The PDK used here is IHP SG13G2 with a modified .lib file: the timing, capacitance and power values were changed, while the .lef, .gds and wire RC files are unchanged. All results below are for the modified .lib, and differ from what the original PDK gives.

$ cat src/rtl/decade_ctrl_pkg.sv
// Shared types and constants for the decade counter chain controller.
package decade_ctrl_pkg;

    typedef enum logic [1:0] {
        ST_IDLE  = 2'd0,
        ST_RUN   = 2'd1,
        ST_PAUSE = 2'd2,
        ST_DONE  = 2'd3
    } state_t;

    localparam logic [3:0] BCD_MAX = 4'd9;
    localparam logic [3:0] BCD_MIN = 4'd0;

    // Out-of-range preload nibbles collapse to zero
    function automatic logic [3:0] bcd_sanitize(input logic [3:0] d);
        return (d > BCD_MAX) ? BCD_MIN : d;
    endfunction

endpackage

$ cat src/rtl/decade_chain_ctrl_if.sv
// Command/status bundle between the debounced controls, the counter chain and the display driver.
interface decade_chain_ctrl_if #(
    parameter int unsigned DIGITS = 4
);
    localparam int unsigned W = 4 * DIGITS;

    logic         start;
    logic         stop;
    logic         clear;
    logic         load;
    logic         up_dn;
    logic [W-1:0] load_val;
    logic [W-1:0] bcd;
    logic         tc;
    logic [1:0]   state;
    logic         busy;

    modport master (
        output start, stop, clear, load, up_dn, load_val,
        input  bcd, tc, state, busy
    );

    modport slave (
        input  start, stop, clear, load, up_dn, load_val,
        output bcd, tc, state, busy
    );

endinterface

$ cat src/rtl/decade_digit.sv
// One BCD digit: clear > load > step, wrapping 9->0 up and 0->9 down.
module decade_digit
    import decade_ctrl_pkg::*;
(
    input  logic       clk,
    input  logic       rst_n,
    input  logic       en,
    input  logic       up_dn,
    input  logic       ld,
    input  logic [3:0] ld_val,
    input  logic       clr,
    output logic [3:0] q,
    output logic       at_limit
);

    always_ff @(posedge clk or negedge rst_n) begin
        if (!rst_n) begin
            q <= BCD_MIN;
        end else if (clr) begin
            q <= BCD_MIN;
        end else if (ld) begin
            q <= bcd_sanitize(ld_val);
        end else if (en) begin
            if (up_dn) begin
                q <= (q == BCD_MAX) ? BCD_MIN : q + 4'd1;
            end else begin
                q <= (q == BCD_MIN) ? BCD_MAX : q - 4'd1;
            end
        end
    end

    // Digit would roll over on its next step in the current direction
    assign at_limit = up_dn ? (q == BCD_MAX) : (q == BCD_MIN);

endmodule

$ cat src/rtl/decade_chain_ctrl.sv
// Run/pause/clear/load controller for a cascaded BCD counter chain with prescaled tick
// and one-cycle terminal-count pulse.
module decade_chain_ctrl
    import decade_ctrl_pkg::*;
#(
    parameter int unsigned DIGITS   = 4,
    parameter int unsigned PRESCALE = 10,
    parameter bit          WRAP     = 1'b0
) (
    input  logic               clk,
    input  logic               rst_n,
    decade_chain_ctrl_if.slave bus
);

    localparam int unsigned PW     = (PRESCALE > 1) ? $clog2(PRESCALE) : 1;
    localparam logic [PW-1:0] P_LAST = PW'(PRESCALE - 1);
    localparam int unsigned W      = 4 * DIGITS;

    state_t          state_q, state_d;
    logic [PW-1:0]   presc_q, presc_d;
    logic            tc_q, tc_d;
    logic            busy_q;
    logic            tick;
    logic            step;
    logic            dig_clr;
    logic            dig_ld;
    logic [DIGITS-1:0] lim;
    logic [DIGITS:0]   carry;
    logic [DIGITS-1:0] dig_en;
    logic [W-1:0]      bcd_w;

    // Carry chain: digit k steps only when every lower digit is at its limit
    assign carry[0] = 1'b1;
    assign dig_en   = {DIGITS{step}} & carry[DIGITS-1:0];

    for (genvar k = 0; k < DIGITS; k++) begin : g_digit
        assign carry[k+1] = carry[k] & lim[k];

        decade_digit u_digit (
            .clk      (clk),
            .rst_n    (rst_n),
            .en       (dig_en[k]),
            .up_dn    (bus.up_dn),
            .ld       (dig_ld),
            .ld_val   (bus.load_val[4*k +: 4]),
            .clr      (dig_clr),
            .q        (bcd_w[4*k +: 4]),
            .at_limit (lim[k])
        );
    end

    always_ff @(posedge clk or negedge rst_n) begin
        if (!rst_n) begin
            state_q <= ST_IDLE;
            presc_q <= '0;
            tc_q    <= 1'b0;
            busy_q  <= 1'b0;
        end else begin
            state_q <= state_d;
            presc_q <= presc_d;
            tc_q    <= tc_d;
            busy_q  <= (state_d == ST_RUN);
        end
    end

    // Command decode (clear > load > stop > start), prescaler and terminal handling
    always_comb begin
        state_d = state_q;
        presc_d = presc_q;
        tick    = 1'b0;
        dig_clr = 1'b0;
        dig_ld  = 1'b0;
        tc_d    = 1'b0;
        step    = 1'b0;

        if (bus.clear) begin
            state_d = ST_IDLE;
            presc_d = '0;
            dig_clr = 1'b1;
        end else if (bus.load && (state_q != ST_RUN)) begin
            dig_ld = 1'b1;
        end else if (bus.stop && (state_q == ST_RUN)) begin
            // A tick coinciding with stop is dropped; the prescaler parks at its last count
            state_d = ST_PAUSE;
            if (presc_q != P_LAST) begin
                presc_d = presc_q + PW'(1);
            end
        end else if (bus.start && (state_q != ST_RUN)) begin
            state_d = ST_RUN;
            if (state_q != ST_PAUSE) begin
                presc_d = '0;
            end
        end else if (state_q == ST_RUN) begin
            if (presc_q == P_LAST) begin
                presc_d = '0;
                tick    = 1'b1;
            end else begin
                presc_d = presc_q + PW'(1);
            end
        end

        tc_d = tick & carry[DIGITS];
        step = tick & ~(tc_d & ~WRAP);
        if (tc_d && !WRAP) begin
            state_d = ST_DONE;
        end
    end

    assign bus.bcd   = bcd_w;
    assign bus.state = state_q;
    assign bus.tc    = tc_q;
    assign bus.busy  = busy_q;

endmodule
$ cat src/flat_wrapper.sv
// flat-port wrapper written by rule: the top's interface ports become plain ports
module decade_chain_ctrl_flat import decade_ctrl_pkg::*;
#(
    parameter int unsigned DIGITS   = 4,
    parameter int unsigned PRESCALE = 10,
    parameter bit          WRAP     = 1'b0
)
  (clk, rst_n, bus_start, bus_stop, bus_clear, bus_load, bus_up_dn, bus_load_val, bus_bcd, bus_tc, bus_state, bus_busy);
  decade_chain_ctrl_if #(.DIGITS(DIGITS)) bus_i ();
  input  logic clk;
  input  logic rst_n;
  input wire logic [$bits(bus_i.start)-1:0] bus_start;
  input wire logic [$bits(bus_i.stop)-1:0] bus_stop;
  input wire logic [$bits(bus_i.clear)-1:0] bus_clear;
  input wire logic [$bits(bus_i.load)-1:0] bus_load;
  input wire logic [$bits(bus_i.up_dn)-1:0] bus_up_dn;
  input wire logic [$bits(bus_i.load_val)-1:0] bus_load_val;
  output wire logic [$bits(bus_i.bcd)-1:0] bus_bcd;
  output wire logic [$bits(bus_i.tc)-1:0] bus_tc;
  output wire logic [$bits(bus_i.state)-1:0] bus_state;
  output wire logic [$bits(bus_i.busy)-1:0] bus_busy;
  assign bus_i.start = bus_start;
  assign bus_i.stop = bus_stop;
  assign bus_i.clear = bus_clear;
  assign bus_i.load = bus_load;
  assign bus_i.up_dn = bus_up_dn;
  assign bus_i.load_val = bus_load_val;
  assign bus_bcd = bus_i.bcd;
  assign bus_tc = bus_i.tc;
  assign bus_state = bus_i.state;
  assign bus_busy = bus_i.busy;
  decade_chain_ctrl #(.DIGITS(DIGITS), .PRESCALE(PRESCALE), .WRAP(WRAP)) u_core (.clk(clk), .rst_n(rst_n), .bus(bus_i));
endmodule
$ cat config.mk
export PLATFORM = ihp-sg13g2
export DESIGN_NAME = decade_chain_ctrl_flat
export DESIGN_NICKNAME = d
export VERILOG_FILES = /design/src/rtl/decade_ctrl_pkg.sv /design/src/rtl/decade_chain_ctrl_if.sv /design/src/rtl/decade_digit.sv /design/src/rtl/decade_chain_ctrl.sv /design/src/flat_wrapper.sv
export SDC_FILE = /design/constraint.sdc
export NUM_CORES = 1
export LEC_CHECK = 0
export CORE_AREA = 18 18 170 98
export CTS_CLUSTER_SIZE = 4
export DETAILED_ROUTE_END_ITERATION = 6
export DIE_AREA = 0 0 188 116
export DONT_BUFFER_PORTS = 1
export LIB_FILES = /design/modified/sg13g2_stdcell_typ_1p20V_25C.lib
export PLACE_DENSITY = 0.5
export SYNTH_ARGS = -nofsm -noshare
export SYNTH_HDL_FRONTEND = slang
export SYNTH_SLANG_ARGS = --single-unit
$ cat constraint.sdc
create_clock -name clk -period 3.6 [get_ports clk]
set_clock_uncertainty 0.1 [all_clocks]
set_input_delay 0 -clock clk [delete_from_list [all_inputs] [get_ports clk]]
set_output_delay 0 -clock clk [all_outputs]
set_load 0.02 [all_outputs]
$ cat ihp-sg13g2_excerpts/config.mk
# From ihp-sg13g2/config.mk (excerpt)
# The design's config.mk overrides what is set with ?=.
export DONT_USE_CELLS += \
sg13g2_lgcp_1 \
sg13g2_sighold \
sg13g2_slgcp_1 \
sg13g2_dfrbp_2
export IO_PLACER_V ?= Metal2
export IO_PLACER_H ?= Metal3
export MIN_ROUTING_LAYER    ?= Metal2
export MAX_ROUTING_LAYER    ?= Metal5
$ cat ihp-sg13g2_excerpts/tech.lef
# From ihp-sg13g2/lef/sg13g2_tech.lef (excerpt)
LAYER Metal2
  TYPE ROUTING ;
  DIRECTION VERTICAL ;
  PITCH 0.48 ;
  WIDTH 0.20 ;
END Metal2
LAYER Metal3
  TYPE ROUTING ;
  DIRECTION HORIZONTAL ;
  PITCH 0.42 ;
  WIDTH 0.20 ;
END Metal3
LAYER Metal4
  TYPE ROUTING ;
  DIRECTION VERTICAL ;
  PITCH 0.48 ;
  WIDTH 0.20 ;
END Metal4
LAYER Metal5
  TYPE ROUTING ;
  DIRECTION HORIZONTAL ;
  PITCH 0.42 ;
  WIDTH 0.20 ;
END Metal5
# From ihp-sg13g2/lef/sg13g2_stdcell.lef (excerpt)
SITE CoreSite
  CLASS CORE ;
  SIZE 0.48 BY 3.78 ;
END CoreSite
$ cat ihp-sg13g2_excerpts/setRC.tcl
# From ihp-sg13g2/setRC.tcl (excerpt)
# Resistance in kohm and capacitance in pF, per um of wire. Final timing uses extracted values instead.
set_layer_rc -layer Metal2 -resistance 2.53519E-03 -capacitance 1.69121E-04
set_layer_rc -layer Metal3 -resistance 1.54329E-03 -capacitance 1.82832E-04
set_layer_rc -layer Metal4 -resistance 6.31424E-04 -capacitance 1.66454E-04
set_layer_rc -layer Metal5 -resistance 6.84051E-04 -capacitance 8.57431E-05
set_wire_rc -signal -resistance 2.07259E-03 -capacitance 1.73072E-04
set_wire_rc -clock -resistance 2.48603E-03 -capacitance 1.44812E-04
$ cat ihp-sg13g2_excerpts/modified/cells.lib
/* Modified .lib (not the original IHP SG13G2 values) */
/* Excerpt of the modified library that the flow read. It holds, for a selection of cell families,
   the type with the most instances after synthesis of the first run. It also covers part of the
   worst setup path after layout of the first run. Some of that path's arcs have their delay table,
   with only the index points near the path's slews and loads. Where several tables fit an arc's
   edges, the slowest sets its delay; tables that set no delay on this path are left out. Further
   tables are examples, with their first few index points only. Everything else is left out. */
/* /design/modified/sg13g2_stdcell_typ_1p20V_25C.lib (modified) */
library (sg13g2_stdcell_typ_1p20V_25C) {
  delay_model : table_lookup;
  capacitive_load_unit (1,pf);
  leakage_power_unit : "1pW";
  time_unit : "1ns";
  voltage_unit : "1V";
  nom_voltage : 1.2;
  power_lut_template (POWER_7x7ds1) {
    variable_1 : input_transition_time;
    variable_2 : total_output_net_capacitance;
  }
  lu_table_template (TIMING_DELAY_7x7ds1) {
    variable_1 : input_net_transition;
    variable_2 : total_output_net_capacitance;
  }
  power_lut_template (passive_POWER_7x1ds1) {
    variable_1 : input_transition_time;
  }
  cell (sg13g2_a21oi_1) {
    area : 9.072;
    cell_leakage_power : 99.595;
    pin (Y) {
      direction : "output";
      function : "!((A1*A2)+B1)";
      max_capacitance : 0.3;
    }
    pin (A1) {
      direction : "input";
      capacitance : 0.00313448;
    }
    pin (A2) {
      direction : "input";
      capacitance : 0.00317147;
    }
    pin (B1) {
      direction : "input";
      capacitance : 0.00299342;
    }
  }
  cell (sg13g2_a221oi_1) {
    area : 14.5152;
    pin (Y) {
      direction : "output";
      function : "!((A1*A2)+(B1*B2)+C1)";
      max_capacitance : 0.3;
      timing () {
        related_pin : "A2";
        timing_sense : negative_unate;
        timing_type : combinational;
        when : "(A1 * B1 * !B2 * !C1)";
        cell_rise (TIMING_DELAY_7x7ds1) {
          index_1 ("0.0186, 0.0966, 0.174");
          index_2 ("0.001, 0.0234");
          values ( \
            "0.123366, 0.33101", \
            "0.154844, 0.363795", \
            "0.176228, 0.388151" \
          );
        }
      }
    }
    pin (A1) {
      direction : "input";
      capacitance : 0.00308521;
    }
    pin (A2) {
      direction : "input";
      capacitance : 0.00312257;
    }
    pin (B1) {
      direction : "input";
      capacitance : 0.00304151;
    }
    pin (B2) {
      direction : "input";
      capacitance : 0.00314141;
    }
    pin (C1) {
      direction : "input";
      capacitance : 0.00297014;
    }
  }
  cell (sg13g2_and2_1) {
    area : 9.072;
    cell_leakage_power : 155.499;
    pin (X) {
      direction : "output";
      function : "(A*B)";
      max_capacitance : 0.3;
    }
    pin (A) {
      direction : "input";
      capacitance : 0.00269511;
    }
    pin (B) {
      direction : "input";
      capacitance : 0.00268829;
    }
  }
  cell (sg13g2_and4_1) {
    area : 14.5152;
    pin (X) {
      direction : "output";
      function : "(A*B*C*D)";
      max_capacitance : 0.3;
      timing () {
        related_pin : "C";
        timing_sense : positive_unate;
        timing_type : combinational;
        cell_rise (TIMING_DELAY_7x7ds1) {
          index_1 ("0.0186, 0.0966, 0.174, 0.3294");
          index_2 ("0.001, 0.0234, 0.039");
          values ( \
            "0.107185, 0.172925, 0.208569", \
            "0.129548, 0.195516, 0.231413", \
            "0.146593, 0.213468, 0.249462", \
            "0.173429, 0.242799, 0.279072" \
          );
        }
      }
    }
    pin (A) {
      direction : "input";
      capacitance : 0.00251196;
    }
    pin (B) {
      direction : "input";
      capacitance : 0.00264554;
    }
    pin (C) {
      direction : "input";
      capacitance : 0.00264066;
    }
    pin (D) {
      direction : "input";
      capacitance : 0.0026491;
    }
  }
  cell (sg13g2_buf_1) {
    area : 7.2576;
    pin (X) {
      direction : "output";
      function : "A";
      max_capacitance : 0.3;
      timing () {
        related_pin : "A";
        timing_sense : positive_unate;
        timing_type : combinational;
        cell_rise (TIMING_DELAY_7x7ds1) {
          index_1 ("0.0966, 0.174, 0.3294");
          index_2 ("0.001, 0.0234, 0.039");
          values ( \
            "0.0721876, 0.129828, 0.167801", \
            "0.0902956, 0.148578, 0.186478", \
            "0.11563, 0.176352, 0.214182" \
          );
        }
      }
    }
    pin (A) {
      direction : "input";
      capacitance : 0.00217285;
    }
  }
  cell (sg13g2_buf_2) {
    area : 9.072;
    cell_leakage_power : 239.639;
    pin (X) {
      direction : "output";
      function : "A";
      max_capacitance : 0.6;
    }
    pin (A) {
      direction : "input";
      capacitance : 0.00251449;
    }
  }
  cell (sg13g2_dfrbpq_1) {
    area : 48.9888;
    cell_leakage_power : 566.673;
    pin (Q) {
      direction : "output";
      function : "IQ";
      max_capacitance : 0.3;
      timing () {
        related_pin : "CLK";
        timing_sense : non_unate;
        timing_type : rising_edge;
        cell_rise (TIMING_DELAY_7x7ds1) {
          index_1 ("0.0186, 0.0966");
          index_2 ("0.039, 0.0648");
          values ( \
            "0.317846, 0.40409", \
            "0.363761, 0.449575" \
          );
        }
      }
    }
    pin (CLK) {
      direction : "input";
      capacitance : 0.00329592;
      internal_power () {
        rise_power (passive_POWER_7x1ds1) {
          index_1 ("0.0186, 0.0966");
          values ( \
            "0.0125934, 0.012153" \
          );
        }
      }
    }
    pin (D) {
      direction : "input";
      capacitance : 0.00168935;
    }
    pin (RESET_B) {
      direction : "input";
      capacitance : 0.00605313;
    }
    ff (IQ,IQN) {
      clear : "RESET_B'";
      clocked_on : "CLK";
      next_state : "D";
    }
  }
  cell (sg13g2_inv_1) {
    area : 5.4432;
    cell_leakage_power : 49.7725;
    pin (Y) {
      direction : "output";
      function : "!(A)";
      max_capacitance : 0.3;
      timing () {
        related_pin : "A";
        timing_sense : negative_unate;
        timing_type : combinational;
        cell_rise (TIMING_DELAY_7x7ds1) {
          index_1 ("0.0186, 0.0966");
          index_2 ("0.001, 0.0234, 0.039");
          values ( \
            "0.0304358, 0.125647, 0.189643", \
            "0.0589534, 0.188521, 0.255066" \
          );
        }
      }
    }
    pin (A) {
      direction : "input";
      capacitance : 0.00424383;
    }
  }
  cell (sg13g2_mux2_1) {
    area : 18.144;
    cell_leakage_power : 283.29;
    pin (X) {
      direction : "output";
      function : "(!S*A0)+(S*A1)";
      max_capacitance : 0.3;
      timing () {
        related_pin : "A0";
        timing_sense : positive_unate;
        timing_type : combinational;
        cell_rise (TIMING_DELAY_7x7ds1) {
          index_1 ("0.0186, 0.0966, 0.174");
          index_2 ("0.001, 0.0234, 0.039");
          values ( \
            "0.0878716, 0.166418, 0.21579", \
            "0.127371, 0.206288, 0.255768", \
            "0.154251, 0.234161, 0.283799" \
          );
        }
      }
    }
    pin (A0) {
      direction : "input";
      capacitance : 0.00286397;
    }
    pin (A1) {
      direction : "input";
      capacitance : 0.00297115;
    }
    pin (S) {
      direction : "input";
      capacitance : 0.00520182;
    }
  }
  cell (sg13g2_nand3_1) {
    area : 9.072;
    cell_leakage_power : 93.2877;
    pin (Y) {
      direction : "output";
      function : "!(A*B*C)";
      max_capacitance : 0.3;
      internal_power () {
        related_pin : "C";
        rise_power (POWER_7x7ds1) {
          index_1 ("0.0186, 0.0966");
          index_2 ("0.001, 0.0234, 0.039");
          values ( \
            "0.00265434, 0.00266779, 0.00262308", \
            "0.00241473, 0.00254738, 0.00254083" \
          );
        }
      }
    }
    pin (A) {
      direction : "input";
      capacitance : 0.00408927;
    }
    pin (B) {
      direction : "input";
      capacitance : 0.00427348;
    }
    pin (C) {
      direction : "input";
      capacitance : 0.00423042;
    }
  }
  cell (sg13g2_nand4_1) {
    area : 10.8864;
    pin (Y) {
      direction : "output";
      function : "!(A*B*C*D)";
      max_capacitance : 0.3;
      timing () {
        related_pin : "B";
        timing_sense : negative_unate;
        timing_type : combinational;
        cell_fall (TIMING_DELAY_7x7ds1) {
          index_1 ("0.0966, 0.174");
          index_2 ("0.001, 0.0234");
          values ( \
            "0.0767126, 0.222168", \
            "0.0912734, 0.24616" \
          );
        }
      }
    }
    pin (A) {
      direction : "input";
      capacitance : 0.00407686;
    }
    pin (B) {
      direction : "input";
      capacitance : 0.00427468;
    }
    pin (C) {
      direction : "input";
      capacitance : 0.00430128;
    }
    pin (D) {
      direction : "input";
      capacitance : 0.00425906;
    }
  }
  cell (sg13g2_nor2_1) {
    area : 7.2576;
    cell_leakage_power : 66.3388;
    pin (Y) {
      direction : "output";
      function : "!(A+B)";
      max_capacitance : 0.3;
    }
    pin (A) {
      direction : "input";
      capacitance : 0.00316231;
    }
    pin (B) {
      direction : "input";
      capacitance : 0.00303582;
    }
  }
  cell (sg13g2_nor2b_1) {
    area : 9.072;
    pin (Y) {
      direction : "output";
      function : "!(A+!B_N)";
      max_capacitance : 0.3;
      timing () {
        related_pin : "B_N";
        timing_sense : positive_unate;
        timing_type : combinational;
        cell_rise (TIMING_DELAY_7x7ds1) {
          index_1 ("0.174, 0.3294");
          index_2 ("0.001, 0.0234, 0.039");
          values ( \
            "0.11175, 0.227679, 0.306912", \
            "0.138741, 0.25537, 0.334788" \
          );
        }
      }
    }
    pin (A) {
      direction : "input";
      capacitance : 0.00304042;
    }
    pin (B_N) {
      direction : "input";
      capacitance : 0.00235657;
    }
  }
  cell (sg13g2_o21ai_1) {
    area : 9.072;
    cell_leakage_power : 187.427;
    pin (Y) {
      direction : "output";
      function : "!((A1+A2)*B1)";
      max_capacitance : 0.3;
      timing () {
        related_pin : "A1";
        timing_sense : negative_unate;
        timing_type : combinational;
        cell_rise (TIMING_DELAY_7x7ds1) {
          index_1 ("0.0186, 0.0966, 0.174");
          index_2 ("0.001, 0.0234, 0.039");
          values ( \
            "0.0735256, 0.24599, 0.364082", \
            "0.104883, 0.281635, 0.400039", \
            "0.125272, 0.312142, 0.430979" \
          );
        }
      }
      internal_power () {
        related_pin : "B1";
        rise_power (POWER_7x7ds1) {
          index_1 ("0.0186, 0.0966");
          index_2 ("0.001, 0.0234, 0.039");
          values ( \
            "0.00153626, 0.00200214, 0.00199522", \
            "0.00139714, 0.00178803, 0.00182338" \
          );
        }
      }
    }
    pin (A1) {
      direction : "input";
      capacitance : 0.00441673;
    }
    pin (A2) {
      direction : "input";
      capacitance : 0.00437619;
    }
    pin (B1) {
      direction : "input";
      capacitance : 0.00420462;
    }
  }
  cell (sg13g2_or2_1) {
    area : 9.072;
    cell_leakage_power : 151.661;
    pin (X) {
      direction : "output";
      function : "(A+B)";
      max_capacitance : 0.3;
      timing () {
        related_pin : "A";
        timing_sense : positive_unate;
        timing_type : combinational;
        cell_rise (TIMING_DELAY_7x7ds1) {
          index_1 ("0.0186, 0.0966, 0.174");
          index_2 ("0.001, 0.0234");
          values ( \
            "0.0620034, 0.134575", \
            "0.102883, 0.176031", \
            "0.129247, 0.20335" \
          );
        }
      }
    }
    pin (A) {
      direction : "input";
      capacitance : 0.00241938;
    }
    pin (B) {
      direction : "input";
      capacitance : 0.00225118;
    }
  }
  cell (sg13g2_xnor2_1) {
    area : 14.5152;
    cell_leakage_power : 157.761;
    pin (Y) {
      direction : "output";
      function : "!(A^B)";
      max_capacitance : 0.3;
      timing () {
        related_pin : "A";
        timing_sense : non_unate;
        timing_type : combinational;
        cell_rise (TIMING_DELAY_7x7ds1) {
          index_1 ("0.0186, 0.0966, 0.174");
          index_2 ("0.001, 0.0234, 0.039");
          values ( \
            "0.0533082, 0.182687, 0.27082", \
            "0.080299, 0.214211, 0.302701", \
            "0.0970663, 0.24144, 0.330694" \
          );
        }
      }
    }
    pin (A) {
      direction : "input";
      capacitance : 0.0081516;
    }
    pin (B) {
      direction : "input";
      capacitance : 0.00737805;
    }
  }
}
The following results are with the modified .lib, not the original.
== Yosys cells after proc, flatten, opt, wreduce, memory -nomap -nowiden ==
Index checks and enable logic that the tools add are counted.

* Register bits: 24
* Bits of input ports: 23
* Output and inout bits: 20
* Logic and storage cells: 108

* Add/subtract/negate cells: 9
* Magnitude comparators: 4
* Equality and inequality tests: 13
* Muxes and demuxes: 54
* Bitwise logic cells: 7
* Reductions and logical operators: 13

{| class="wikitable"
|+ Operators with widths
! cell !! number
|-
| 2-to-1 mux 4 bit || 36
|-
| adder 4 x 1 -> 4 bit (second input constant) || 5
|-
| equality test 4 bit (second input constant) || 5
|-
| > comparator 4 bit (second input constant) || 4
|-
| zero test 4 bit || 4
|-
| subtractor 4 x 1 -> 4 bit (second input constant) || 4
|-
| 2-to-1 mux 1 bit || 13
|-
| nonzero test 3 bit || 4
|-
| 2-to-1 mux 2 bit || 5
|-
| AND 1 bit || 5
|-
| AND 4 bit || 1
|-
| equality test 2 x 1 -> 1 bit (second input constant) || 2
|-
| inequality test 2 bit (second input constant) || 2
|-
| inequality test 4 x 3 -> 1 bit (second input constant) || 1
|-
| inequality test 4 bit (second input constant) || 1
|-
| AND reduction 4 bit || 1
|-
| nonzero test 4 bit || 1
|-
| logical AND 1 bit || 3
|-
| inequality test 3 bit (second input constant) || 1
|-
| inequality test 2 x 1 -> 1 bit (second input constant) || 1
|-
| NOT 1 bit || 1
|}

== Logic depth before layout (Yosys ltp) ==
Gate-level depths: netlist of the first run.

* Depth after elaboration: 14
* Gate-level depth with buffers: 8
* Gate-level depth less buffers: 5

== Cells and area by module ==
From an unflattened synthesis of the first run, not the netlist that was laid out.

* Cells, all modules: 294
* Area total of the unflattened synthesis: 4287.0 µm²

{| class="wikitable"
|+ By module, submodules not included
! module !! instances !! cells each !! area an instance (µm²)
|-
| decade_digit (u_core.g_digit[1].u_digit ...) || 3 || 58 || 845.4
|-
| decade_digit (u_core.g_digit[0].u_digit) || 1 || 61 || 876.3
|-
| decade_chain_ctrl || 1 || 59 || 874.5
|}

== Worst setup path before layout of the first run ==
OpenSTA, ideal clock, no wires.

* Path kind: flip-flop to flip-flop
* From: reg u_core.state_q[0], in the netlist u_core.bus.state[0]
* To: reg u_core.g_digit[2].u_digit.q[1]
* Data arrival time: 1.114 ns
* Slack: 2.218 ns
* Stages on the path, launching flop included: 7
* Buffers on the path: 1
* Clock period less this slack: 1.382 ns
* Cells stage by stage: dfrbpq_1 -> nor2b_1 -> and4_1 -> and4_1 -> buf_2 -> nand4_1 -> a221oi_1

* Cells in the longest elaborated chain, start to end: 11
* Elaborated cells between the ends (all ways): 19
* Classes of those cells: eq/ne (2); mux (9); bitwise (4); reduce/logical (4)

{| class="wikitable"
|+ RTL lines
! element !! line !! source
|-
| from (decl) || decade_chain_ctrl.sv:19 || <nowiki>state_t state_q, state_d;</nowiki>
|-
| from (signal assigned) || decade_chain_ctrl.sv:59 || <nowiki>state_q <= state_d;</nowiki>
|-
| equality test 2 x 1 -> 1 bit / inequality test 2 x 1 -> 1 bit (equally long branches) || -- ||
|-
| 2-to-1 mux 1 bit / logical AND 1 bit (equally long branches) || decade_chain_ctrl.sv:93, decade_chain_ctrl.sv:88 ||
|-
| 2-to-1 mux 1 bit || decade_chain_ctrl.sv:88 || <nowiki>end else if (bus.start && (state_q != ST_RUN)) begin</nowiki>
|-
| 2-to-1 mux 1 bit || decade_chain_ctrl.sv:82 || <nowiki>end else if (bus.stop && (state_q == ST_RUN)) begin</nowiki>
|-
| 2-to-1 mux 1 bit || decade_chain_ctrl.sv:80 || <nowiki>end else if (bus.load && (state_q != ST_RUN)) begin</nowiki>
|-
| 2-to-1 mux 1 bit || decade_chain_ctrl.sv:76 || <nowiki>if (bus.clear) begin</nowiki>
|-
| AND 1 bit || decade_chain_ctrl.sv:102 || <nowiki>tc_d = tick & carry[DIGITS];</nowiki>
|-
| NOT 1 bit || decade_chain_ctrl.sv:103 || <nowiki>step = tick & ~(tc_d & ~WRAP);</nowiki>
|-
| AND 1 bit || decade_chain_ctrl.sv:103 ||
|-
| AND 4 bit || decade_chain_ctrl.sv:34 || <nowiki>assign dig_en = {DIGITS{step}} & carry[DIGITS-1:0];</nowiki>
|-
| nonzero test 3 bit (no line) || -- ||
|-
| to (signal assigned) || decade_digit.sv:22 || <nowiki>q <= bcd_sanitize(ld_val);</nowiki>
|-
| to (signal assigned) || decade_digit.sv:25 || <nowiki>q <= (q == BCD_MAX) ? BCD_MIN : q + 4'd1;</nowiki>
|-
| to (signal assigned) || decade_digit.sv:27 || <nowiki>q <= (q == BCD_MIN) ? BCD_MAX : q - 4'd1;</nowiki>
|-
| to (decl) || decade_digit.sv:12 || <nowiki>output logic [3:0] q,</nowiki>
|}

Several ways; a longest one is shown, not always the timed one.
A chain may end at the register's enable or synchronous reset.

== Worst setup path in the final report of the first run ==
Same ends and word-level chain as after synthesis.

== Use of the excerpt's cells after synthesis of the first run ==
{| class="wikitable"
|+ Instances and area
! cell !! number !! total area (µm²)
|-
| o21ai_1 || 25 || 226.8
|-
| dfrbpq_1 || 24 || 1175.7
|-
| nand3_1 || 24 || 217.7
|-
| a21oi_1 || 22 || 199.6
|-
| nor2_1 || 21 || 152.4
|-
| a221oi_1 || 20 || 290.3
|-
| or2_1 || 12 || 108.9
|-
| and2_1 || 10 || 90.7
|-
| buf_2 || 10 || 90.7
|-
| nor2b_1 || 10 || 90.7
|-
| buf_1 || 10 || 72.6
|-
| inv_1 || 10 || 54.4
|-
| and4_1 || 8 || 116.1
|-
| xnor2_1 || 5 || 72.6
|-
| nand4_1 || 5 || 54.4
|-
| mux2_1 || 1 || 18.1
|-
| other types (13) || 88 || 943.4
|-
| total || 305 || 3975.2
|}

== Slew, load and delay along the final worst setup path of the first run ==
Extracted parasitics: loads include the wires, and delays are computed at the effective capacitance, not at the whole load.

* Path kind: flip-flop to flip-flop
* Clock arrival at the launching flip-flop: 0.1237 ns

{| class="wikitable"
|+ Arcs
! cell !! timing arc !! edges !! input wire delay (ns) !! input slew (ns) !! output load (pF) !! arc delay (ns)
|-
| dfrbpq_1 || CLK to Q || rise to rise || 0.0000 || 0.0266 || 0.0470 || 0.3491
|-
| nor2b_1 || B_N to Y || rise to rise || 0.0003 || 0.2342 || 0.0276 || 0.2597
|-
| and4_1 || C to X || rise to rise || 0.0002 || 0.2186 || 0.0228 || 0.2198
|-
| and4_1 || C to X || rise to rise || 0.0004 || 0.0910 || 0.0275 || 0.2030
|-
| buf_1 || A to X || rise to rise || 0.0002 || 0.1018 || 0.0292 || 0.1451
|-
| nand4_1 || B to Y || rise to fall || 0.0004 || 0.1089 || 0.0051 || 0.1058
|-
| a221oi_1 || A2 to Y || fall to rise || 0.0001 || 0.0822 || 0.0035 || 0.1724
|-
| dlygate4sd3_1 || A to X || rise to rise || 0.0000 || 0.1175 || 0.0043 || 0.3524
|}

* Data arrival time: 1.9327 ns
* Required time: 3.4835 ns
* Slack: 1.5508 ns

The following results are with the modified .lib, not the original.
==> out/metrics.yaml, run 1 <==
placement:
  place_inst: 300
  io_buffers: 0
  hpwl_mm: 7.05
  gp_congestion: 0.469
  dpl-instance-area_sq_um: 3860
  pre_cts_ws_ns: 1.93
timing:
  min_period_ns: 2.05
  whs_ns: 0.00274
  rsz0062_at_grt: "no"
  fin_crit_sh_pct: 56.9
  fmax_mhz: 488
  slew_headroom_pct: 83.2
  setup_slack_ns: 1.55
  slew_viol_final: 0
  drv_fanout: 0
  setup_viol: 0
  tns_ns: 0
  tightest_slew_ns: 0.420
  hold_viol_final: 0
worst_setup_path:
  cp-startpoint: "u_core.bus.state[0]$_DFF_PN0_"
  crit_required_ns: 3.48
  path_max_fanout: 6
  reg2reg_depth: 7
  worst_r2r_startpoint: "u_core.bus.state[0]$_DFF_PN0_"
  crit_top_cell: "and4_1"
  endpoint_kind: "flop"
  reg2reg_slack_ns: 1.55
  cpMaxStageDelayCell: "dfrbpq_1"
  critPathMaxStageDelay_ns: 0.35
  crit_type: "reg2reg"
  path_cells: "nor2b_1, and4_1, and4_1, buf_1, nand4_1, a221oi_1, dlygate4sd3_1"
  timing.rr.end: "u_core.g_digit[2].u_digit.q[1]$_DFFE_PN0P_"
  cp.arrival_ns: 1.93
  start_kind: "flop"
global_routing:
  groute.usage.overall_pct: 6.04
  first_global_vias: 2296
  grt_max_degree: 38
  grt_overflow: 0
  grt_antenna_before_repair: 0
  grt_first_pass_wirelength_mm: 15.5
pwr:
  p_total_uw: 804
  swShare_pct: 23.1
  leakagePower_nw: 343
  p_int_uw: 617
  ir_drop_mv: 3.16
  p_clk_share_pct: 22.0
  power.switching_uw: 186
  combPwrFrac_pct: 21.2
  cellPowerDensity_nw_per_um2: 176
  power_frac_seq_pct: 56.8
clock_network:
  htreeDepth: 2
  clk_root_buffer_cell: "buf_8"
  cts_tree: "built"
  clk_pin_slew_worst_paths_ns: 0.03
  postCtsSetupBuffers: 0
  clockBufferDepth: 2
  post_cts_resized: 0
  cts_made_buffers: 5
  hold_buffers: 33
  clkSinkCount: 24
  clk_latency_ns: 0.12
route:
  drtIter0Drc: 180
  drc: 0
  dr_wl_metal4_um: 392
  via_per_inst: 6.93
  wl_metal3_mm: 4.65
  ant_nets: 0
  dr.pass1.iters: 4
  routedWlPerCell_um: 29.1
  finalWirelength_mm: 10.0
  metal2Wirelength_mm: 4.94
  via_count: 2385
cells_and_area:
  final_common_cell: "dlygate4sd3_1"
  fin_util_pct: 39.8
  mostFrequentLayoutCells: "dlygate4sd3_1, buf_1, o21ai_1, nand3_1, dfrbpq_1"
  fin_nets: 369
  stdcell_area_sq_um: 4560
  fill_cells: 763
  drive_gt1_share_pct: 2.91
  finalNonFillerCells: 344
  diodes: 0
  area_growth_syn_to_layout_pct: 14.7
floorplanning:
  std_cell_rows: 20
  dieArea_sq_um: 21800
  ios: 43
  tapCellCount: 0
  start_util_pct: 34.7
  die_h_um: 116
  core_sq_um: 11500
  die-width_um: 188
synthesis:
  synth-seq-cells: 24
  ys_types: 29
  synthesis.area_sq_um: 3980
  ys_warn_count: 1
  synth_fp_nets: 328
  ys_seq_area_share_pct: 29.6
  avgSynthCellArea_sq_um: 13.0
  synthCells: 305
status:
  status: "completed"
job:
  cap_violations: 0
hold_path:
  min_from: "bus_up_dn"
  min_to: "u_core.g_digit[3].u_digit.q[3]$_DFFE_PN0P_"
  min_path_cells: 2
  min_path_type: "in2reg"
-- cells by family after synthesis --
kind of cell    after synthesis  share of synthesized area, %
simple gates                160                          38.1
compound gates               79                          21.9
mux                           1                         0.456
buf+inv                      36                          8.12
flops                        24                          29.6
xor+xnor                      5                          1.83
-- how the worst max path moves through the flow --
stage	to	slack, ns	cells past startpoint
after CTS	u_core.g_digit[2].u_digit.q[1]$_DFFE_PN0P_	1.61	7
after floorplan	u_core.g_digit[2].u_digit.q[1]$_DFFE_PN0P_	2.22	6
after global routing	u_core.g_digit[2].u_digit.q[1]$_DFFE_PN0P_	1.42	7
after detailed placement	u_core.g_digit[2].u_digit.q[1]$_DFFE_PN0P_	1.93	6
final	u_core.g_digit[2].u_digit.q[1]$_DFFE_PN0P_	1.55	7
after global placement	u_core.g_digit[2].u_digit.q[1]$_DFFE_PN0P_	2.00	6
-- flip-flops by register name, indices dropped and copies added (netlist names) --
signal	count
u_core.g_digit.u_digit.q	16
u_core.presc_q	4
u_core.bus.state	2
u_core.bus.busy	1
u_core.bus.tc	1
-- Yosys cell counts --
master / number / area share, %
buf_4: 4 / 1.5
nor2_1: 21 / 3.8
mux2_1: 1 / 0.46
and2_1: 10 / 2.3
or3_1: 6 / 1.9
nor3_1: 11 / 2.5
a21o_1: 5 / 1.6
and3_1: 4 / 1.3
nand4_1: 5 / 1.4
nor4_2: 1 / 0.55
inv_1: 10 / 1.4
nor2b_1: 10 / 2.3
a22oi_1: 3 / 0.82
nand3_1: 24 / 5.5
o21ai_1: 25 / 5.7
buf_1: 10 / 1.8
and4_1: 8 / 2.9
or2_1: 12 / 2.7
buf_8: 2 / 1.2
dfrbpq_1: 24 / 30
a21oi_1: 22 / 5.0
a221oi_1: 20 / 7.3
nand2_1: 17 / 3.1
a21oi_2: 4 / 1.5
nand2b_1: 18 / 4.1
buf_2: 10 / 2.3
xnor2_1: 5 / 1.8
nand3b_1: 4 / 1.3
nor4_1: 9 / 2.5
-- cell type report --
type	instances	area [sq um]	share of cell area, %
Clock buffer	5	118	2.59
Inverter	10	54.4	1.19
Multi-Input combinational cell	245	2480	54.3
Sequential cell	24	1180	25.8
Timing Repair Buffer	60	735	16.1
-- metal layers --
metal,global-route usage [%],up-vias,share of wire [%]
Metal5,0,-,0.30
Metal4,0,4,3.9
Metal3,9.97,75,46
Metal2,14.8,1093,49
Metal1,-,1213,-
-- power by group through the flow --
stage          sequential [mW]  combinational, mW  clock, mW
2_1_floorplan            0.459              0.120          0
3_3_place_gp             0.460              0.135          0
3_5_place_dp             0.460              0.137          0
4_1_cts                  0.457              0.167      0.179
5_1_grt                  0.459              0.188      0.190
6_report                 0.456              0.170      0.177
-- worst max-delay path, delay by kind of cell, from the launching register on --
family                 cells  cell delay [ns]
AO/OA/AOI/OAI              1             0.17
buffers and inverters      2             0.50
flip-flops                 1             0.35
AND/OR/NAND/NOR            4             0.79
(Power assumes the default switching activity.)
==> run 2: changes to the inputs <==
- clock period: 3.6 -> 1.92 ns (I/O delays scaled with it)
The following results are with the modified .lib, not the original.
==> run 2 against run 1 <==
  * Die area did not move
  * Via count fell by 1.7%
  * Register-to-register slack lost 1.4 ns
  * Final cell count grew 0.87%
  * Clock power increased by 93%
  * Sequential power is 86% higher
  * Critical path depth did not move
  * Combinational power increased by 94%
  * Flip-flop and latch count did not move
  * Critical path type unchanged
  * Total power is 89% higher
  * Routed wire length is 2.4% lower
  * Utilization grew 0.11 points
==> out/metrics.yaml, run 2 (synthesis gave the netlist of run 1 again) <==
placement:
  place_inst: 305  # +1.7%
  io_buffers: 0  # unchanged
  gp_congestion: 0.473  # +0.77%
  dpl-instance-area_sq_um: 3900  # +0.94%
  hpwl_mm: 7.09  # +0.50%
timing:
  slew_headroom_pct: 85.2  # +1.9 points
  fmax_mhz: 551  # +13%
  hold_viol_final: 0  # unchanged
  setup_viol: 0  # unchanged
  tns_ns: 0  # unchanged
  tightest_slew_ns: 0.372  # -0.0487 ns
  fin_crit_sh_pct: 94.5  # +38 points
  slew_viol_final: 0  # unchanged
  rsz0062_at_grt: "no"
  min_period_ns: 1.82  # -0.234 ns
  drv_fanout: 0  # unchanged
clock_network:
  clockBufferDepth: 2  # unchanged
  clk_root_buffer_cell: "buf_8"
  cts_made_buffers: 5  # unchanged
  clkSinkCount: 24  # unchanged
  clk_latency_ns: 0.13  # about the same
  htreeDepth: 2  # unchanged
  cts_tree: "built"
  clk_pin_slew_worst_paths_ns: 0.03  # about the same
  postCtsSetupBuffers: 0  # unchanged
route:
  ant_nets: 0  # unchanged
  dr.pass1.iters: 4  # unchanged
  routedWlPerCell_um: 28.2  # -3.2%
  finalWirelength_mm: 9.77  # -2.4%
  drc: 0  # unchanged
  via_per_inst: 6.76  # -2.6%
  drtIter0Drc: 125  # -31%
  via_count: 2344  # -1.7%
cells_and_area:
  regMostFlops: "u_core.g_digit.u_digit.q"
  multi_input_area_sq_um: 2480  # +0.29%
  drive_gt1_share_pct: 3.75  # +0.84 points
  fill_cells: 727  # -4.7%
  finalNonFillerCells: 347  # +0.87%
  fin_util_pct: 39.9  # +0.11 points
  fin_nets: 372  # +0.81%
  stdcell_area_sq_um: 4570  # +0.28%
  final_common_cell: "buf_1"
  largest_register_ffs: 16  # unchanged
  diodes: 0  # unchanged
  area_growth_syn_to_layout_pct: 15.0
  seq_area_sq_um: 1180  # +0.15%
  mostFrequentLayoutCells: "buf_1, dlygate4sd3_1, o21ai_1, nand3_1, dfrbpq_1"
worst_setup_path:
  reg2reg_slack_ns: 0.10  # -1.45 ns
  crit_type: "reg2reg"
  crit_required_ns: 1.80  # -1.68 ns
  path_max_fanout: 7  # +1
  path_cells: "nor2b_1, and4_2, and4_1, buf_1, nand4_1, a221oi_1, dlygate4sd3_1"
  worst_r2r_startpoint: "u_core.presc_q[0]$_DFFE_PN0P_"
  start_kind: "flop"
  critPathMaxStageDelay_ns: 0.35  # about the same
  cp-startpoint: "u_core.presc_q[0]$_DFFE_PN0P_"
  cpLargestDelayFamily: "simple AND/OR/NAND/NOR gates"
  endpoint_kind: "flop"
  critPathBufInv: 2  # unchanged
  cpMaxStageDelayCell: "dlygate4sd3_1"
  cp.arrival_ns: 1.70  # -0.23 ns
floorplanning:
  die-width_um: 188  # unchanged
  core_sq_um: 11500  # unchanged
  std_cell_rows: 20  # unchanged
  dieArea_sq_um: 21800  # unchanged
  die_h_um: 116  # unchanged
  tapCellCount: 0  # unchanged
  start_util_pct: 34.7  # unchanged
  ios: 43  # unchanged
hold_path:
  min_from: "bus_up_dn"
  min_path_type: "in2reg"
global_routing:
  grt_max_degree: 38  # unchanged
  grt_overflow: 0  # unchanged
  groute.usage.overall_pct: 5.84  # -0.20 points
  grt_antenna_before_repair: 0  # unchanged
  first_global_vias: 2316  # +0.87%
  grt_first_pass_wirelength_mm: 15.1  # -2.2%
pwr:
  ir_drop_mv: 4.33  # +37%
  leakagePower_nw: 348  # +1.3%
  cellPowerDensity_nw_per_um2: 332  # +88%
status:
  status: "completed"
job:
  cap_violations: 0  # unchanged
## run 2: changes by cell type in the layout (fill, tap and decap cells not counted)
cell,before,now
buf_1,27,32
dlygate4sd3_1,33,31
a21oi_1,22,21
a21oi_2,4,5
and4_1,8,7
and4_2,0,1
dfrbpq_1,24,23
dfrbpq_2,0,1
## run 2: power by group
group	switching, mW	internal [mW]
clock	0.145	0.197
sequential	0.0249	0.821
combinational	0.190	0.139
total	0.360	1.16
## run 2: layer usage
metal	routed length, um	GRT usage (%)
Metal5	0	0
Metal4	243	0
Metal3	4670	10.1
Metal2	4850	13.7
## run 2: stage by stage
stage	power, mW	hold WS [ns]	setup WS (ns)
CTS	1.51	0.00192	0.0888
floorplan	1.08	0.0148	0.538
detailed placement	1.12	-0.0297	0.393
global placement	1.12	-0.0274	0.424
finish	1.52	0.00171	0.105
global route	1.58	0.0253	0.0144
## run 2: worst reg2reg max path: cells and delay by family, from the launching register on
family                 cells  stage delay [ns]
flip-flops                 1             0.26
AO/OA/AOI/OAI              1             0.17
buffers and inverters      2             0.48
AND/OR/NAND/NOR            4             0.66
## run 2: final cells by class
type                       count  share of cell area [%]
timing repair buffer          63                    16.2
clock buffer                   5                    2.58
multi-input combinational    245                    54.3
sequential                    24                    25.8
inverter                      10                    1.19
## run 2: what timing repair did
item                                   in CTS  in global routing
resized for setup                           0                  3
hold buffers                               31                  0
endpoints found under the hold margin      42                  0
setup endpoints to repair                   0                  2
## run 2: path summary, 6_finish.rpt
path,to,cells past startpoint
min in group asynchronous,u_core.presc_q[0]$_DFFE_PN0P_,3
worst max-delay path,u_core.g_digit[2].u_digit.q[1]$_DFFE_PN0P_,7
worst max register to register,u_core.g_digit[2].u_digit.q[1]$_DFFE_PN0P_,7
worst min-delay path,u_core.g_digit[3].u_digit.q[3]$_DFFE_PN0P_,2
max in group asynchronous,u_core.g_digit[1].u_digit.q[0]$_DFFE_PN0P_,3
worst min register to register,u_core.presc_q[3]$_DFFE_PN0P_,1
==> run 3: changes to the inputs <==
- GPL_TIMING_DRIVEN: unset -> 0
The following results are with the modified .lib, not the original.
==> run 3 against run 2 <==
  * Total power up 1.2%
  * Sequential power up 2%
  * Critical path type unchanged
  * Maximum frequency down 0.34%
  * Critical path depth up 2
  * Non-clock buffer count up 11
  * Clock power about the same
  * Die area unchanged
  * Register-to-register slack about the same
  * Routed wire length up 9.7%
  * First-iteration DRC count up 53%
  * Largest power group unchanged
==> out/metrics.yaml, run 3 (synthesis gave the netlist of run 1 again) <==
status:
  status: "completed"
timing:
  tightest_slew_ns: 0.440  # +0.0688 ns
  hold_viol_final: 0  # unchanged
  slew_headroom_pct: 82.4  # -2.7 points
  slew_viol_final: 0  # unchanged
  fmax_mhz: 549  # -0.34%
  whs_ns: 0.00270  # +0.000991 ns
  min_period_ns: 1.82  # +0.00614 ns
  fin_crit_sh_pct: 94.9  # +0.32 points
  setup_viol: 0  # unchanged
  rsz0062_at_grt: "no"
  tns_ns: 0  # unchanged
  drv_fanout: 0  # unchanged
route:
  wl_metal3_mm: 4.90  # +4.9%
  via_count: 2463  # +5.1%
  metal2Wirelength_mm: 5.40  # +11%
  finalWirelength_mm: 10.7  # +9.7%
  routedWlPerCell_um: 29.9  # +6.3%
  dr.pass1.iters: 4  # unchanged
  dr_wl_metal4_um: 411  # +69%
  via_per_inst: 6.88  # +1.8%
  drc: 0  # unchanged
  ant_nets: 0  # unchanged
  drtIter0Drc: 191  # +53%
hold_path:
  min_from: "bus_load_val[13]"
  min_path_type: "in2reg"
  min_to: "u_core.g_digit[3].u_digit.q[0]$_DFFE_PN0P_"
  min_path_cells: 3  # +1
placement:
  io_buffers: 0  # unchanged
  hpwl_mm: 7.80  # +10%
  gp_congestion: 0.478  # +1.0%
global_routing:
  grt_antenna_before_repair: 0  # unchanged
  grt_max_degree: 25  # -34%
  grt_overflow: 0  # unchanged
  first_global_vias: 2479  # +7.0%
  groute.usage.overall_pct: 6.43  # +0.59 points
  grt_first_pass_wirelength_mm: 16.5  # +9.3%
pwr:
  p_clk_share_pct: 22.2  # -0.3 points
  combPwrFrac_pct: 21.7  # about the same
  power.switching_uw: 374  # +3.9%
  power_frac_seq_pct: 56.1  # +0.4 points
  ir_drop_mv: 7.07  # +63%
  swShare_pct: 24.4  # +0.64 points
  leakagePower_nw: 345  # -0.86%
  cellPowerDensity_nw_per_um2: 329  # -0.87%
  p_int_mw: 1.16  # +0.32%
clock_network:
  postCtsSetupBuffers: 0  # unchanged
  cts_made_buffers: 5  # unchanged
  clk_root_buffer_cell: "buf_8"
  cts_tree: "built"
  htreeDepth: 2  # unchanged
  clkSinkCount: 24  # unchanged
  clk_latency_ns: 0.12  # about the same
  clk_pin_slew_worst_paths_ns: 0.03  # about the same
  clockBufferDepth: 2  # unchanged
floorplanning:
  std_cell_rows: 20  # unchanged
  die-width_um: 188  # unchanged
  tapCellCount: 0  # unchanged
  die_h_um: 116  # unchanged
  dieArea_sq_um: 21800  # unchanged
  ios: 43  # unchanged
  start_util_pct: 34.7  # unchanged
  core_sq_um: 11500  # unchanged
cells_and_area:
  final_common_cell: "buf_1"
  fill_cells: 739  # +1.7%
  diodes: 0  # unchanged
  fin_nets: 383  # +3.0%
  drive_gt1_share_pct: 8.10  # +4.4 points
  regMostFlops: "u_core.g_digit.u_digit.q"
  largest_register_ffs: 16  # unchanged
  mostFrequentLayoutCells: "buf_1, o21ai_1, nand3_1, dlygate4sd3_1, dfrbpq_1"
  area_growth_syn_to_layout_pct: 17.4
worst_setup_path:
  cp.arrival_ns: 1.67  # -0.03 ns
  reg2reg_slack_ns: 0.1  # about the same
  crit_type: "reg2reg"
  start_kind: "flop"
  crit_required_ns: 1.77  # -0.03 ns
  reg2reg_depth: 9  # +2
  timing.rr.end: "u_core.g_digit[2].u_digit.q[0]$_DFFE_PN0P_"
  path_max_fanout: 8  # +1
  worst_r2r_startpoint: "u_core.bus.state[1]$_DFF_PN0_"
  endpoint_kind: "flop"
job:
  cap_violations: 0  # unchanged
run 3: worst max-delay path by stage:
stage / startpoint / to / slack [ns] / cells after the start
detailed placement: u_core.bus.state[0]$_DFF_PN0_ / u_core.g_digit[2].u_digit.q[1]$_DFFE_PN0P_ / 0.14 / 7
CTS: u_core.bus.state[0]$_DFF_PN0_ / u_core.g_digit[2].u_digit.q[0]$_DFFE_PN0P_ / 0.02 / 9
floorplan: u_core.bus.state[0]$_DFF_PN0_ / u_core.g_digit[2].u_digit.q[1]$_DFFE_PN0P_ / 0.54 / 6
global placement: u_core.bus.state[0]$_DFF_PN0_ / u_core.g_digit[2].u_digit.q[1]$_DFFE_PN0P_ / 0.24 / 6
finish: u_core.bus.state[1]$_DFF_PN0_ / u_core.g_digit[2].u_digit.q[0]$_DFFE_PN0P_ / 0.1 / 9
global route: u_core.bus.state[1]$_DFF_PN0_ / u_core.g_digit[3].u_digit.q[0]$_DFFE_PN0P_ / 0.02 / 7
run 3: power by group through the flow:
stage / clock network (mW) / logic (mW) / registers (mW)
2_1_floorplan: 0 / 0.224 / 0.860
3_3_place_gp: 0 / 0.269 / 0.870
3_5_place_dp: 0 / 0.285 / 0.870
4_1_cts: 0.352 / 0.325 / 0.864
5_1_grt: 0.373 / 0.366 / 0.867
6_report: 0.340 / 0.333 / 0.862
run 3: timing repair:
action                                 CTS  global route
hold buffers                            24             0
gates resized for setup                  0             3
endpoints found under the hold margin   41             0
setup endpoints to repair                0             8
run 3: cell type report:
type	instances	area, sq um	area share [%]
plain buffers	26	269	5.75
clock buffers	5	118	2.53
inverters	10	54.4	1.17
multi-input cells	245	2480	53.1
flip-flops and latches	24	1180	25.2
repair buffers	48	568	12.2
run 3: stage by stage:
stage	cell area (sq um)	utilization, %	power (mW)	setup WS (ns)	cells
6_report	4670	40.7	1.54	0.0985	358
3_5_place_dp	4120	35.9	1.16	0.135	325
3_3_place_gp	3980	34.7	1.14	0.243	305
5_1_grt	4670	40.7	1.61	0.0165	358
2_1_floorplan	3980	-	1.08	0.538	305
4_1_cts	4630	40.4	1.54	0.0241	354
run 3: worst max-delay path, cell delays in order, from the launching register on:
cell and delay [ns]:
dfrbpq_1 0.32, nand2b_1 0.12, buf_1 0.11, buf_1 0.16
nand2_1 0.07, buf_1 0.11, buf_2 0.15, a21oi_1 0.06
dlygate4sd3_1 0.34, nor4_1 0.11
run 3: metal layers:
layer   up-vias  GRT usage [%]  part of all wire (%)
Metal5        -              0                 0.037
Metal4        2              0                   3.8
Metal3       83           10.5                    46
Metal2     1141           15.8                    50
Metal1     1237              -                     -
